File: config.mk
export PLATFORM = asap7
export DESIGN_NAME = memory_param_flat
export DESIGN_NICKNAME = d
export VERILOG_FILES = /design/src/rtl/memory_param_if.sv /design/src/rtl/memory_param.sv /design/src/flat_wrapper.sv
export SDC_FILE = /design/constraint.sdc
export NUM_CORES = 1
export LEC_CHECK = 0
export ABC_AREA = 1
export ABC_CLOCK_PERIOD_IN_PS = 243
export BUFFER_PORTS_ARGS = -buffer_cell BUFx2_ASAP7_75t_R
export CORE_UTILIZATION = 60
export CORNER = BC
export CTS_CLUSTER_DIAMETER = 25
export CTS_CLUSTER_SIZE = 30
export DETAILED_ROUTE_END_ITERATION = 10
export GPL_ROUTABILITY_DRIVEN = 0
export PLACE_DENSITY_LB_ADDON = 0.15
export SYNTH_ARGS = -nofsm -noshare
export SYNTH_HDL_FRONTEND = slang
export SYNTH_SLANG_ARGS = --single-unit
File: constraint.sdc
# times in ps, capacitances in fF
create_clock -name clk -period 243 [get_ports clk]
set_input_delay 60.75 -clock clk [delete_from_list [all_inputs] [get_ports clk]]
set_output_delay 60.75 -clock clk [all_outputs]
set_load 5 [all_outputs]
File: src/rtl/memory_param_if.sv
// -----------------------------------------------------------------------------
// memory_param_if
// Request/response bundle for the memory_param register-file RAM.
//
// Signals
//   activate  block enable; when low, write and read requests are ignored
//   write     write request
//   read      read request
//   addrin    write address   [ADDR_WIDTH]
//   addrout   read address    [ADDR_WIDTH]
//   datain    write data      [DATA_WIDTH]
//   dataout   registered read data [DATA_WIDTH]
//   valid     dataout carries the result of a read accepted on the previous edge
//   error     the access accepted on the previous edge was illegal
//
// Modports
//   master  requester side (drives requests, observes responses)
//   slave   memory side (observes requests, drives responses)
// -----------------------------------------------------------------------------
interface memory_param_if #(
   parameter int DATA_WIDTH = 8,
   parameter int ADDR_WIDTH = 4
);
   logic                  activate;
   logic                  write;
   logic                  read;
   logic [ADDR_WIDTH-1:0] addrin;
   logic [ADDR_WIDTH-1:0] addrout;
   logic [DATA_WIDTH-1:0] datain;
   logic [DATA_WIDTH-1:0] dataout;
   logic                  valid;
   logic                  error;

   modport master (
      output activate,
      output write,
      output read,
      output addrin,
      output addrout,
      output datain,
      input  dataout,
      input  valid,
      input  error
   );

   modport slave (
      input  activate,
      input  write,
      input  read,
      input  addrin,
      input  addrout,
      input  datain,
      output dataout,
      output valid,
      output error
   );
endinterface

File: src/rtl/memory_param.sv
// -----------------------------------------------------------------------------
// memory_param
// Flip-flop based register-file RAM: one write port, one read port, one clock.
// Contents, read data and status flags are all cleared by the asynchronous
// active-low reset.
//
// Parameters
//   DATA_WIDTH   bits per word
//   ADDR_WIDTH   address bus width
//   DEPTH        implemented words, 1 <= DEPTH <= 2**ADDR_WIDTH;
//                addresses >= DEPTH are illegal
//   WRITE_FIRST  same-address read/write on one edge: 1 = read sees the new
//                datain, 0 = read sees the old contents
//
// Ports
//   clk    rising-edge clock
//   reset  asynchronous, active-low reset
//   bus    memory_param_if.slave (activate/write/read/addrin/addrout/datain in,
//          dataout/valid/error out, all outputs registered)
// -----------------------------------------------------------------------------
module memory_param #(
   parameter int DATA_WIDTH  = 8,
   parameter int ADDR_WIDTH  = 4,
   parameter int DEPTH       = 16,
   parameter int WRITE_FIRST = 1
) (
   input  logic           clk,
   input  logic           reset,
   memory_param_if.slave  bus
);

   // One bit wider than the address so DEPTH == 2**ADDR_WIDTH is representable.
   localparam logic [ADDR_WIDTH:0] DEPTH_LIM = (ADDR_WIDTH + 1)'(DEPTH);
   localparam bit                  WF_MODE   = (WRITE_FIRST != 0);

   // An address is legal when it falls inside the implemented words.
   function automatic logic addr_legal(input logic [ADDR_WIDTH-1:0] addr);
      return ({1'b0, addr} < DEPTH_LIM);
   endfunction

   logic [DATA_WIDTH-1:0] mem_r [DEPTH];
   logic [DATA_WIDTH-1:0] dataout_r;
   logic                  valid_r;
   logic                  error_r;

   logic                  we_s;
   logic                  re_s;
   logic                  wr_legal_s;
   logic                  rd_legal_s;
   logic                  same_addr_s;
   logic                  err_next_s;
   logic [DATA_WIDTH-1:0] rd_word_s;
   logic [DATA_WIDTH-1:0] rd_next_s;

   assign we_s        = bus.activate & bus.write;
   assign re_s        = bus.activate & bus.read;
   assign wr_legal_s  = addr_legal(bus.addrin);
   assign rd_legal_s  = addr_legal(bus.addrout);
   assign same_addr_s = (bus.addrin == bus.addrout);

   // Error covers both ports; an illegal write alone still flags.
   assign err_next_s  = (we_s & ~wr_legal_s) | (re_s & ~rd_legal_s);

   // Read mux as an AND-OR over one-hot address matches; illegal addresses
   // match no word and so yield zero.
   always_comb begin
      rd_word_s = {DATA_WIDTH{1'b0}};
      for (int i = 0; i < DEPTH; i++) begin
         rd_word_s = rd_word_s
                   | (mem_r[i] & {DATA_WIDTH{bus.addrout == ADDR_WIDTH'(i)}});
      end
   end

   // Select the value captured into dataout, including write-first bypass.
   always_comb begin
      rd_next_s = {DATA_WIDTH{1'b0}};
      if (!rd_legal_s) begin
         rd_next_s = {DATA_WIDTH{1'b0}};
      end else if (WF_MODE && we_s && same_addr_s) begin
         rd_next_s = bus.datain;
      end else begin
         rd_next_s = rd_word_s;
      end
   end

   // Storage array: cleared by reset, written only at legal addresses.
   always_ff @(posedge clk or negedge reset) begin
      if (!reset) begin
         for (int i = 0; i < DEPTH; i++) begin
            mem_r[i] <= {DATA_WIDTH{1'b0}};
         end
      end else begin
         for (int i = 0; i < DEPTH; i++) begin
            if (we_s && (bus.addrin == ADDR_WIDTH'(i))) begin
               mem_r[i] <= bus.datain;
            end
         end
      end
   end

   // Registered read response and status; dataout holds when no read occurs.
   always_ff @(posedge clk or negedge reset) begin
      if (!reset) begin
         dataout_r <= {DATA_WIDTH{1'b0}};
         valid_r   <= 1'b0;
         error_r   <= 1'b0;
      end else begin
         valid_r <= re_s;
         error_r <= err_next_s;
         if (re_s) begin
            dataout_r <= rd_next_s;
         end
      end
   end

   assign bus.dataout = dataout_r;
   assign bus.valid   = valid_r;
   assign bus.error   = error_r;

endmodule

File: src/flat_wrapper.sv
// flat-port wrapper written by rule: the top's interface ports become plain ports
module memory_param_flat 
#(
   parameter int DATA_WIDTH  = 8,
   parameter int ADDR_WIDTH  = 4,
   parameter int DEPTH       = 16,
   parameter int WRITE_FIRST = 1
)
  (clk, reset, bus_activate, bus_write, bus_read, bus_addrin, bus_addrout, bus_datain, bus_dataout, bus_valid, bus_error);
  memory_param_if #(.DATA_WIDTH(DATA_WIDTH), .ADDR_WIDTH(ADDR_WIDTH)) bus_i ();
  input  logic clk;
  input  logic reset;
  input wire logic [$bits(bus_i.activate)-1:0] bus_activate;
  input wire logic [$bits(bus_i.write)-1:0] bus_write;
  input wire logic [$bits(bus_i.read)-1:0] bus_read;
  input wire logic [$bits(bus_i.addrin)-1:0] bus_addrin;
  input wire logic [$bits(bus_i.addrout)-1:0] bus_addrout;
  input wire logic [$bits(bus_i.datain)-1:0] bus_datain;
  output wire logic [$bits(bus_i.dataout)-1:0] bus_dataout;
  output wire logic [$bits(bus_i.valid)-1:0] bus_valid;
  output wire logic [$bits(bus_i.error)-1:0] bus_error;
  assign bus_i.activate = bus_activate;
  assign bus_i.write = bus_write;
  assign bus_i.read = bus_read;
  assign bus_i.addrin = bus_addrin;
  assign bus_i.addrout = bus_addrout;
  assign bus_i.datain = bus_datain;
  assign bus_dataout = bus_i.dataout;
  assign bus_valid = bus_i.valid;
  assign bus_error = bus_i.error;
  memory_param #(.DATA_WIDTH(DATA_WIDTH), .ADDR_WIDTH(ADDR_WIDTH), .DEPTH(DEPTH), .WRITE_FIRST(WRITE_FIRST)) u_core (.clk(clk), .reset(reset), .bus(bus_i));
endmodule
## Yosys cells after proc, flatten, opt, wreduce, memory -nomap -nowiden

Cells that the tools add are included.

- Bits in registers: 137
- Word-level logic and storage cells: 102
- Input bits: 21
- Output and inout port bits: 10

- Bitwise gates (word level): 33
- Multiplexer cells: 1
- Equal/unequal tests: 31
- Reductions and logical operators: 19

Operator list:

| operator | count |
|---|---|
| $and A8 B8 Y8 | 16 |
| $or A8 B8 Y8 | 15 |
| $eq A4 B4 Y1 const B | 16 |
| $eq A4 B3 Y1 const B | 8 |
| $logic_and A1 B1 Y1 | 17 |
| $eq A4 B2 Y1 const B | 4 |
| $eq A4 B1 Y1 const B | 2 |
| $logic_not A4 Y1 | 2 |
| $mux W8 | 1 |
| $eq A4 B4 Y1 | 1 |
| $and A1 B1 Y1 | 2 |

## Depth between registers and ports, before layout

Gate-level depths: netlist (run 1).

- Depth in word-level cells: 18
- Mapped depth: 10
- Depth with buffers taken out: 8

## Least setup slack after synthesis (run 1)

No wires, ideal clock.

- Path kind: input-to-reg
- Start: input port bus_addrout[3]
- End: register u_core.dataout_r[4], in the netlist u_core.bus.dataout[4]
- Slack: 45.6 ps
- Data required time: 228.2 ps
- Library setup time: 14.8 ps
- Buffers on the path: 2
- Arrival: 182.6 ps
- Stages: 10
- Cells stage by stage: BUFx6f INVx3 NOR2x2 BUFx12f NAND3x1 NAND2x1 NOR2x1 NAND3x1 OAI21x1 NAND2x2

- Longest elaborated chain between the ends: 18
- Elaborated cells on any way between the ends: 50
- Classes of those cells: 16 x eq/ne; 1 x mux; 31 x bitwise; 2 x reduce/logical

Ends and longest elaborated chain:

| element | line | text |
|---|---|---|
| from (decl) | flat_wrapper.sv:17 | `input wire logic [$bits(bus_i.addrout)-1:0] bus_addrout;` |
| $eq A4 B1 Y1 / $logic_not A4 Y1 (equally long branches) | memory_param.sv:70 | `\| (mem_r[i] & {DATA_WIDTH{bus.addrout == ADDR_WIDTH'(i)}});` |
| $and A8 B8 Y8 | memory_param.sv:70 |  |
| $or A8 B8 Y8 (15 in a row) | memory_param.sv:70 |  |
| $mux W8 (*) | memory_param.sv:79 | `end else if (WF_MODE && we_s && same_addr_s) begin` |
| to (signal assigned) | memory_param.sv:104 | `dataout_r <= {DATA_WIDTH{1'b0}};` |
| to (signal assigned) | memory_param.sv:111 | `dataout_r <= rd_next_s;` |
| to (decl) | memory_param.sv:42 | `logic [DATA_WIDTH-1:0] dataout_r;` |

Every way passes the cells marked *; elsewhere a longest branch is shown, timed or not.
A chain may end at the register's enable or synchronous reset.

## Final worst setup path (run 1)

- Start: register u_core.dataout_r[4], in the netlist u_core.bus.dataout[4]
- End: output port bus_dataout[4]

RTL lines:

| element | line | text |
|---|---|---|
| to (decl) | flat_wrapper.sv:19 | `output wire logic [$bits(bus_i.dataout)-1:0] bus_dataout;` |

No word-level cell between the ends.

==> run_results.csv, run 1 <==
group,metric,value,unit
outcome,run_status,"completed",
clock_network,cts-htree-levels,4,
drt,drc_errors,0,
critical_path,crit_type,"reg2out",
finish,multi_input_area,56.2,um^2
floorplan,dieArea,257,um^2
power_and_ir_drop,power_density,18900,nW/um^2
worst_hold_path,hp-class,"in2async",
drt,drt_iter0_markers,197,
synthesis,yosysUniqueCellTypes,26,
drt,antenna_left,0,
finish,stdcell_area,132,um^2
finish,seqCellArea,51.9,um^2
clock_network,clockBufferDepth,2,
finish,drive_gt1_share,21.2,%
clock_network,cts_setup_buffers,0,
job,max-cap-violations,0,
synthesis,ys_ff_latch,137,
placed_design,hpwl,1650,um
floorplan,fp-row-count,51,
global_routing,grt_max_degree,39,
timing,fmax,4.90,GHz
timing,fin_skew,4.43,ps
synthesis,netlist_instances,790,
critical_path,critPathRequiredTime,182,ps
timing,final-setup-viol-count,0,
clock_network,hold_buffers,0,
clock_network,cts_tree,"built",
clock_network,clk_latency,63,ps
clock_network,cts_resized,0,
floorplan,core,193,um^2
timing,worst_pin_slew,114,ps
power_and_ir_drop,p_leak,64.4,nW
timing,max_slew_margin,64.5,%
global_routing,grt-ovfl-total,0,
critical_path,cp-startpoint,"u_core.bus.dataout[4]$_DFFE_PN0P_",
critical_path,critPathMaxFanout,2,
clock_network,numClockSinks,137,
finish,finalCoreUtilization,68.5,%
timing,finalCritPeriodShare,83.9,%
finish,mostFrequentLayoutCells,"DFFASRHQNx1 (137), TIEHIx1 (137), NAND2x1 (112), NOR2x1 (106), INVx1 (92)",
timing,hold_violations,0,
global_routing,grt_pass1_wl,3670,um
placed_design,placed_area,126,um^2
drt,drt-wirelength-per-cell,2.14,um
power_and_ir_drop,ir_drop,7.68,mV
clock_network,clkTransAtPathRegs,13,ps
drt,drt_pass1_iterations,4,
drt,vias,7523,
global_routing,first_global_vias,6823,
finish,nFillCells,963,
synthesis,synthArstFlopShare,100,%
finish,diodes,0,
drt,wl,2290,um
critical_path,r2r-start,"u_core.mem_r[58]$_DFFE_PN0P_",
global_routing,grt_usage,11.1,%
floorplan,die_x,16.0,um
critical_path,setup.worst_path.start_class,"register",
timing,setup-tns-final,0,ps
synthesis,ys_seq_area_share,44.0,%
placed_design,portBuffers,29,
critical_path,arrival,143,ps
finish,area_growth,11.8,%
synthesis,synth_ff_type,"DFFASRHQNx1",
timing,slew_violations,0,
synthesis,yosysWarnings,1,
finish,fin_nets,975,
clock_network,clockRootBuffer,"BUFx4",
synthesis,syn_area,118,um^2
floorplan,die_h,16.0,um
timing,fin_crit,204,ps
clock_network,numCtsBuffers,17,
floorplan,start_util,61.2,%
drt,routed_via_density,7.04,
timing,whs,11.1,ps
timing,rsz0062_at_grt,"false",
floorplan,boundaryPins,31,
synthesis,avgSynthCellArea,0.149,um^2
critical_path,cp-end-kind,"output pin",
power breakdown:
part | internal, W | total, W | switching, W
Combinational | 0.000244 | 0.000570 | 0.000326
Sequential | 0.000939 | 0.00105 | 0.000107
Clock | 0.000483 | 0.000882 | 0.000399
Total | 0.00167 | 0.00250 | 0.000833
worst max-delay path, stage by stage, from the launching register on:
cell	delay [ps]
DFFASRHQNx1	50
INVx1	10
BUFx2	20
path summary, 6_finish.rpt:
kind,endpoint,depth (start not counted),slack (ps)
worst max-delay path,bus_dataout[4],2,39
worst min-delay path,u_core.mem_r[0]$_DFFE_PN0P_,1,11
worst max register to register,u_core.bus.dataout[2]$_DFFE_PN0P_,7,102
worst min register to register,u_core.mem_r[18]$_DFFE_PN0P_,2,50
max in group asynchronous,u_core.mem_r[101]$_DFFE_PN0P_,2,162
min in group clk,u_core.mem_r[126]$_DFFE_PN0P_,2,23
state kept, by name, summed over array words and instances, names as in the netlist:
| name | cells |
|---|---|
| u_core.mem_r | 128 |
| u_core.bus.valid | 1 |
| u_core.bus.dataout | 8 |
cell type report:
type                    instances  share of cell area, %
multi-input cells             513                   42.6
clock buffers                  19                   2.91
flip-flops and latches        137                   39.4
tie cells                     138                   4.58
repair buffers                 51                   3.65
inverters                      96                   3.26
well taps                     102                   2.26
clock inverters                13                   1.32
kinds of logic after synthesis:
logic type	Yosys count	synth area share, %
simple gates	333	31.4
compound gates	176	15.7
buf+inv	138	8.20
flops	137	44.0
xor+xnor	4	0.556
other cells	2	0.0742
stage by stage:
| stage | setup slack [ps] | power (W) | std cells |
|---|---|---|---|
| CTS | 36.9 | 0.00250 | 1069 |
| global route | 32.9 | 0.00256 | 1069 |
| floorplan | 45.6 | 0.00154 | 926 |
| finish | 39.1 | 0.00250 | 1069 |
| global placement | 20.6 | 0.00162 | 1037 |
| detailed placement | 16.4 | 0.00163 | 1037 |
cells in the mapped netlist, types with 3 or more instances:
cell type,number,area share [%]
INVx1,92,3.4
NAND2x2,24,3.0
NAND3x1,72,9.8
OA21x2,72,6.2
BUFx2,20,1.2
BUFx6f,7,0.87
AO21x1,64,4.7
OAI22x1,32,4.0
BUFx3,6,0.45
AND3x4,4,0.69
NAND2x1,112,8.3
NOR2x1,106,7.9
XOR2x2,3,0.41
BUFx12f,9,2.0
AND2x2,4,0.30
DFFASRHQNx1,137,44
OAI21x1,8,0.79
NOR2x2,8,0.99
routing by layer:
metal / GRT usage, % / share of wire, % / routed length [um] / up-vias
M7: 0 / 0 / 0 / -
M6: 0 / 0 / 0 / 0
M5: 2.42 / 2.0 / 45 / 0
M4: 2.24 / 11 / 251 / 45
M3: 22.1 / 50 / 1150 / 518
M2: 27.7 / 37 / 848 / 4247
M1: - / - / - / 2713
Power figures use the tool's default switching activity.
==> run 2: changes to the inputs <==
Settings changed: ABC_CLOCK_PERIOD_IN_PS 243 to 190.
Clock period 243 ps to 190 ps, I/O delays scaled along.
==> run 2 against run 1 <==
  * Flip-flop and latch count unchanged
  * Non-clock buffer count is 42 higher
  * Cell count up 3.9%
  * Largest cell class unchanged
==> run_results.csv, run 2 (synthesized netlist as in run 1, its figures left out) <==
group,metric,value,unit
global_routing,grt_pass1_wl,3730,um
finish,mostFrequentLayoutCells,"DFFASRHQNx1 (137), TIEHIx1 (137), NAND2x1 (112), NOR2x1 (106), INVx1 (92)",
critical_path,cp-end-kind,"output pin",
critical_path,worstPathCellList,"INVx1, BUFx3",
critical_path,critPathRequiredTime,143,ps
power_and_ir_drop,ir_drop,9.13,mV
drt,drc_errors,0,
finish,top_register,"u_core.mem_r",
power_and_ir_drop,totalPowerFinal,0.00327,W
timing,hold_violations,0,
timing,fin_crit,190,ps
clock_network,clk_latency,66,ps
clock_network,clkTransAtPathRegs,15,ps
finish,fin_nets,1017,
drt,antenna_left,0,
finish,largest_reg_flops,128,
timing,fmax,5.28,GHz
global_routing,grt-ovfl-total,0,
drt,drt-wirelength-per-cell,2.12,um
finish,area_growth,17.5,%
floorplan,boundaryPins,31,
global_routing,first_global_vias,6945,
critical_path,critPathMaxStageDelay,50,ps
job,max-cap-violations,0,
drt,routed_via_density,6.85,
critical_path,arrival,142,ps
clock_network,cts-htree-levels,4,
timing,finalCritPeriodShare,99.8,%
clock_network,clockRootBuffer,"BUFx4",
timing,rsz0062_at_grt,"true",
timing,max_slew_margin,69.7,%
global_routing,grt_usage,11.4,%
floorplan,die_x,16.0,um
drt,drt_iter0_markers,137,
floorplan,dieArea,257,um^2
drt,wl_m2,849,um
drt,drt_pass1_iterations,4,
timing,slew_violations,0,
critical_path,crit_slowest_cell,"DFFASRHQNx1",
floorplan,start_util,61.2,%
outcome,run_status,"completed",
finish,drive_gt1_share,24.5,%
finish,finalCoreUtilization,72.0,%
drt,wl_m4,221,um
finish,nFillCells,980,
drt,m3_length,1250,um
critical_path,setup.worst_path.start_class,"register",
worst_hold_path,hp-class,"in2async",
floorplan,fp-row-count,51,
placed_design,portBuffers,29,
finish,diodes,0,
power_and_ir_drop,p_leak,71.6,nW
placed_design,hpwl,1720,um
critical_path,crit_type,"reg2out",
timing,worst_pin_slew,96.9,ps
critical_path,critPathMaxFanout,2,
placed_design,placed_area,130,um^2
finish,stdcell_area,139,um^2
timing,final-setup-viol-count,0,
clock_network,numClockSinks,137,
clock_network,clockBufferDepth,2,
drt,wl,2350,um
floorplan,die_h,16.0,um
floorplan,core,193,um^2
global_routing,grt_max_degree,33,
clock_network,cts_tree,"built",
clock_network,numCtsBuffers,17,
power_and_ir_drop,power_density,23600,nW/um^2
timing,fin_skew,5.26,ps
drt,vias,7611,
run 2: per-stage QoR:
step / instances / hold slack, ps / setup slack [ps] / setup TNS, ps
5_1_grt: 1111 / 6.15 / -1.18 / -2.94
4_1_cts: 1105 / 6.75 / 0.822 / 0
3_3_place_gp: 1070 / 49.4 / -16.2 / -106
6_report: 1111 / 4.37 / 0.464 / 0
3_5_place_dp: 1070 / 49.4 / -17.7 / -120
2_1_floorplan: 926 / 30.6 / 5.81 / 0
run 2: power by group:
part           leakage [nW]  switching [W]  total, W  internal [W]
logic                  50.7       0.000423  0.000765      0.000342
registers              16.1       0.000137   0.00134       0.00120
clock network          4.82       0.000560   0.00116      0.000604
total                  71.6        0.00112   0.00327       0.00215
run 2: worst max-delay path, delay by kind of cell (launching register included):
| kind | cells | cell delay [ps] |
|---|---|---|
| flops | 1 | 50 |
| buf+inv | 2 | 28 |
run 2: worst paths after layout:
kind | startpoint | endpoint | slack [ps] | cells past startpoint
worst max-delay path | u_core.bus.dataout[5]$_DFFE_PN0P_ | bus_dataout[5] | 0.5 | 2
worst min-delay path | reset | u_core.mem_r[79]$_DFFE_PN0P_ | 4 | 2
worst max register to register | u_core.mem_r[74]$_DFFE_PN0P_ | u_core.bus.dataout[2]$_DFFE_PN0P_ | 49 | 7
worst min register to register | u_core.mem_r[112]$_DFFE_PN0P_ | u_core.mem_r[112]$_DFFE_PN0P_ | 50 | 2
max in group asynchronous | reset | u_core.mem_r[24]$_DFFE_PN0P_ | 118 | 3
min in group clk | bus_datain[0] | u_core.mem_r[120]$_DFFE_PN0P_ | 7 | 2
run 2: per-layer routing:
layer,share of wire (%),GRT usage [%]
M2,36,26.6
M3,53,24.1
M4,9.4,2.92
M5,1.5,2.01
M6,0,0
M7,0,0
run 2: timing repair:
| action | in CTS | in global routing |
|---|---|---|
| setup endpoints to repair | 3 | 8 |
| endpoints found under the hold margin | 22 | 0 |
| setup buffers | 2 | 6 |
| cloned | 0 | 0 |
| pin swaps | 0 | 0 |
| gates resized for setup | 2 | 2 |
| hold buffers | 1 | 0 |
run 2: final cells by class:
type / instances / area [um^2] / area share, %
timing repair buffer: 93 / 9.75 / 7.04
tap: 102 / 2.97 / 2.15
multi-input combinational: 513 / 56.2 / 40.6
clock inverter: 14 / 3.73 / 2.69
clock buffer: 18 / 3.60 / 2.60
tie: 138 / 6.04 / 4.36
sequential: 137 / 51.9 / 37.5
inverter: 96 / 4.30 / 3.10
